--- src/rtl/bin2bcd_seq_pkg.sv ---
// Shared definitions for the sequential binary-to-BCD converter.
// FSM state encoding, digit count and the double-dabble add-3 threshold.
package bin2bcd_seq_pkg;

    typedef enum logic [1:0] {
        ST_IDLE = 2'd0,
        ST_OP   = 2'd1,
        ST_DONE = 2'd2
    } state_t;

    localparam int          NUM_DIGITS = 4;
    localparam int          BCD_W      = 4 * NUM_DIGITS;
    localparam logic [3:0]  ADJ_THRESH = 4'd5;

endpackage : bin2bcd_seq_pkg

--- src/rtl/bin2bcd_seq_bcd_digit_adj.sv ---
// Double-dabble digit correction: add 3 to a BCD digit that is 5 or more.
// Latency: combinational, zero cycles.
// Backpressure: none, pure function of its input.
module bcd_digit_adj
    import bin2bcd_seq_pkg::*;
(
    input  logic [3:0] din,
    output logic [3:0] dout
);

    // Digits entering here are always 0..9, so the sum never exceeds 12.
    assign dout = (din >= ADJ_THRESH) ? (din + 4'd3) : din;

endmodule : bcd_digit_adj

--- src/rtl/bin2bcd_seq.sv ---
// Sequential double-dabble converter: BIN_W-bit unsigned to four BCD digits.
// Latency: BIN_W cycles in OP plus one DONE cycle; done_tick after edge E0+BIN_W.
// Backpressure: start is only taken while ready is high, ignored otherwise.
module bin2bcd_seq
    import bin2bcd_seq_pkg::*;
#(
    parameter int BIN_W = 10
)
(
    input  logic             clk,
    input  logic             reset,
    input  logic             start,
    input  logic [BIN_W-1:0] bin,
    output logic [3:0]       bcd3,
    output logic [3:0]       bcd2,
    output logic [3:0]       bcd1,
    output logic [3:0]       bcd0,
    output logic             ready,
    output logic             done_tick
);

    localparam int CNT_W = $clog2(BIN_W + 1);
    localparam int CAT_W = BCD_W + BIN_W;

    state_t             state;
    state_t             state_nxt;
    logic [BIN_W-1:0]   sreg;
    logic [BCD_W-1:0]   work;
    logic [BCD_W-1:0]   work_adj;
    logic [CAT_W-1:0]   shf;
    logic [CNT_W-1:0]   cnt;
    logic [BCD_W-1:0]   bcd_q;
    logic               last;

    for (genvar g = 0; g < NUM_DIGITS; g++) begin : g_adj
        bcd_digit_adj u_adj (
            .din  (work[4*g +: 4]),
            .dout (work_adj[4*g +: 4])
        );
    end

    // Adjusted digits and the remaining operand bits shift as one register.
    assign shf  = {work_adj, sreg} << 1;
    assign last = (cnt == CNT_W'(1));

    always_ff @(posedge clk) begin
        if (reset) begin
            state <= ST_IDLE;
        end else begin
            state <= state_nxt;
        end
    end

    always_comb begin
        state_nxt = state;
        case (state)
            ST_IDLE: if (start) state_nxt = ST_OP;
            ST_OP:   if (last)  state_nxt = ST_DONE;
            ST_DONE: state_nxt = ST_IDLE;
            default: state_nxt = ST_IDLE;
        endcase
    end

    always_ff @(posedge clk) begin
        if (reset) begin
            sreg  <= '0;
            work  <= '0;
            cnt   <= '0;
            bcd_q <= '0;
        end else begin
            case (state)
                ST_IDLE: begin
                    if (start) begin
                        sreg <= bin;
                        work <= '0;
                        cnt  <= CNT_W'(BIN_W);
                    end
                end
                ST_OP: begin
                    work <= shf[CAT_W-1:BIN_W];
                    sreg <= shf[BIN_W-1:0];
                    cnt  <= cnt - CNT_W'(1);
                    // The final shift's result goes straight to the output digits.
                    if (last) begin
                        bcd_q <= shf[CAT_W-1:BIN_W];
                    end
                end
                default: ;
            endcase
        end
    end

    assign ready     = (state == ST_IDLE);
    assign done_tick = (state == ST_DONE);
    assign bcd3      = bcd_q[15:12];
    assign bcd2      = bcd_q[11:8];
    assign bcd1      = bcd_q[7:4];
    assign bcd0      = bcd_q[3:0];

endmodule : bin2bcd_seq
--- config.mk ---
export PLATFORM = asap7
export DESIGN_NAME = bin2bcd_seq
export DESIGN_NICKNAME = d
export VERILOG_FILES = /design/src/rtl/bin2bcd_seq_pkg.sv /design/src/rtl/bin2bcd_seq_bcd_digit_adj.sv /design/src/rtl/bin2bcd_seq.sv
export SDC_FILE = /design/constraint.sdc
export NUM_CORES = 1
export LEC_CHECK = 0
export BUFFER_PORTS_ARGS = -buffer_cell BUFx2_ASAP7_75t_R
export CAP_MARGIN = 30
export CORE_MARGIN = 2.5
export CORE_UTILIZATION = 30
export CORNER = BC
export CTS_BUF_LIST = BUFx2_ASAP7_75t_R
export DETAILED_ROUTE_END_ITERATION = 12
export PLACE_DENSITY = 0.62
export SLEW_MARGIN = 30
export SYNTH_ARGS = -nofsm -noshare
export SYNTH_HDL_FRONTEND = slang
export SYNTH_SLANG_ARGS = --single-unit
--- constraint.sdc ---
# times in ps, capacitances in fF
create_clock -name clk -period 172 [get_ports clk]
set_clock_uncertainty 5 [all_clocks]
set_input_delay 8.6 -clock clk [delete_from_list [all_inputs] [get_ports clk]]
set_output_delay 8.6 -clock clk [all_outputs]
set_load 2 [all_outputs]
==> flow_summary.ini <==
[outcome]
outcome = completed

[cells_and_area]
final_cell_area_um2 = 43.7
area_growth_pct = 23.2
multi_input_area_um2 = 18.3
regArea_um2 = 14.0
n_antenna_cell = 0
layout_commonest_cell = BUFx2
layout_common_cells = 66 x BUFx2, 47 x DFFHQNx1, 41 x INVx1
fillers = 550
layout-drive-gt1-share_pct = 37.8
layout.nets = 359

[routing]
drtAntennaViolNets = 0
via_per_inst = 6.33
drc = 0
vias = 2690
drt_first_pass_iters = 4
wirelength_um = 743
drtIter0Drc = 61
wl_per_cell_um = 1.75

[min_path]
worstHoldPathCells = 4
holdCritPathClass = in -> reg

[yosys]
synth_xor_area_share_pct = 1.36
synth_nets = 285
synth.distinct_cells = 30
postSynthCellCount = 272
synth_adder_area_share_pct = 0
syn_avg_cell_area_um2 = 0.130
yosysSeqAreaShare_pct = 39.5
synth_ff_type = DFFHQNx1
yosysWarnings = 1
yosys.area_share.simple_pct = 18.7
netlist_area_um2 = 35.4
async_flop_share_pct = 0
synth_compound_area_share_pct = 31.5
yosys_register_bits = 48
synth_comb_area_leader = compound AO/OA/AOI/OAI gates

[global_routing]
grt_pass1_wl_mm = 1.16
grt_pass1_vias = 2405
globalRouteOverflowTotal = 0
grt_use_total_pct = 3.52
grt_max_degree = 26

[clock_tree]
clk_pin_slew_ps = 32
cts_tree = done
cts_buffers = 5
clockBufferDepth = 2
clock-sinks = 48
clk_latency_ps = 43
htree_num_levels = 2
root_buffer = BUFx2

[sta]
relSlewSlack_pct = 77.8
worst_pin_slew_ps = 71.1
fin_crit_ps = 168
hold_violations = 0
tns_ps = 0
fin_ws_ps = 4.26
rsz0062_at_grt = yes
max_freq_ghz = 5.96
timing.hold.ws_ps = 4.93
setup_viol = 0
timing.final.crit_share_pct = 97.5
slew_violations = 0

[placed_design]
dp_worst_setup_slack_ps = 5.31
io_buffers = 30
place_congestion = 0.542
dp_hpwl_um = 523
placed_area_um2 = 40.6

[critical_path]
crit_path_max_fanout = 9
path_class = reg -> out
worstRegToRegCells = 5
critPathCaptureType = primary output
cp-start-kind = register
max_stage_delay_ps = 57
crit_arrival_ps = 154
path_cells = INVx4, BUFx6f, AND2x2, BUFx2
crit_slowest_cell = DFFHQNx2
worstPathRequired_ps = 158

[floorplan]
die_x_um = 15.9
rows = 39
die_area_um2 = 252
coreArea_um2 = 114
fp.dieH_um = 15.9
initial_core_util_pct = 31.2
io_pins = 31

[power_and_ir_drop]
power_density_mw_per_mm2 = 18600
p_leak_nw = 26.8
total_power_w = 0.000811
ir_drop_mv = 10.7

[flow_run]
maxCapViolCount = 0
## critical path: cells and delay by family, from the launching register on
family,cells,cell delay (ps)
and+or+nand+nor,1,15
buffers and inverters,3,38
DFF,1,57
## registers in the layout, summed over array words and instances (netlist names)
name / cells
bcd_q: 16
work: 16
sreg: 10
cnt: 4
state: 2
## metal layers
metal	up-vias	wire length, um	GRT usage (%)
M4	27	62	0.928
M5	0	30	1.15
M7	-	0	0
M6	0	0	0
M3	143	367	7.36
M1	1092	-	-
M2	1428	283	7.57
## per-stage QoR
step | cells | util (%)
final | 425 | 38.4
after global routing | 425 | 38.4
after CTS | 424 | 38.2
after detailed placement | 385 | 35.7
after global placement | 385 | 35.7
after floorplan | 272 | -
## path summary, 6_finish.rpt
kind            start   endpoint  slack, ps
min            bin[8]    sreg[8]          5
min reg2reg  bcd_q[7]   bcd_q[7]         37
max reg2reg  state[0]   bcd_q[3]          7
max          state[1]  done_tick          4
## repair_timing
item                                   4_1_cts  5_1_grt
hold buffers                                31        0
setup buffers                                0        1
resized for setup                            1        4
setup endpoints to repair                    1        5
endpoints found under the hold margin       25        0
## cell type report
class                           count  share of cell area, %
Inverter                           42                   4.31
Multi-Input combinational cell    167                   41.8
Timing Repair Buffer               82                   15.2
Tap cell                           78                   5.21
Clock buffer                        5                  0.835
Sequential cell                    48                   32.1
Clock inverter                      3                  0.534
## power by group
| part | switching (W) | leakage, nW | internal [W] |
|---|---|---|---|
| clock network | 0.000147 | 0.381 | 0.0000501 |
| registers | 0.0000142 | 7.88 | 0.000443 |
| logic | 0.0000822 | 18.6 | 0.0000744 |
## cells in the mapped netlist, types with 2 or more instances
library cell   n  share of area [%]
INVx1         41                5.1
NAND2x1       23                5.7
BUFx6f         2               0.82
BUFx2         11                2.3
OR3x1          4               0.99
NOR2x1         2               0.49
XNOR2x2        3                1.4
DFFHQNx1      48                 40
OA21x2         3               0.86
AND2x4         2               0.82
AOI211x1       7                3.5
OAI22x1       12                4.9
AOI21x1       16                5.3
AOI221x1       2                1.2
AO32x1         4                1.3
OA211x2       12                4.0
AND3x1        17                4.2
OR2x2          6                1.5
AO21x1        28                6.9
AND2x2        12                3.0
AO221x1        8                3.3
## logic make-up after synthesis
family,count (synthesis)
compound gates,93
xor+xnor,3
buf+inv,57
flops,48
simple gates,71
Note: power is estimated with default switching activity, not from simulation.
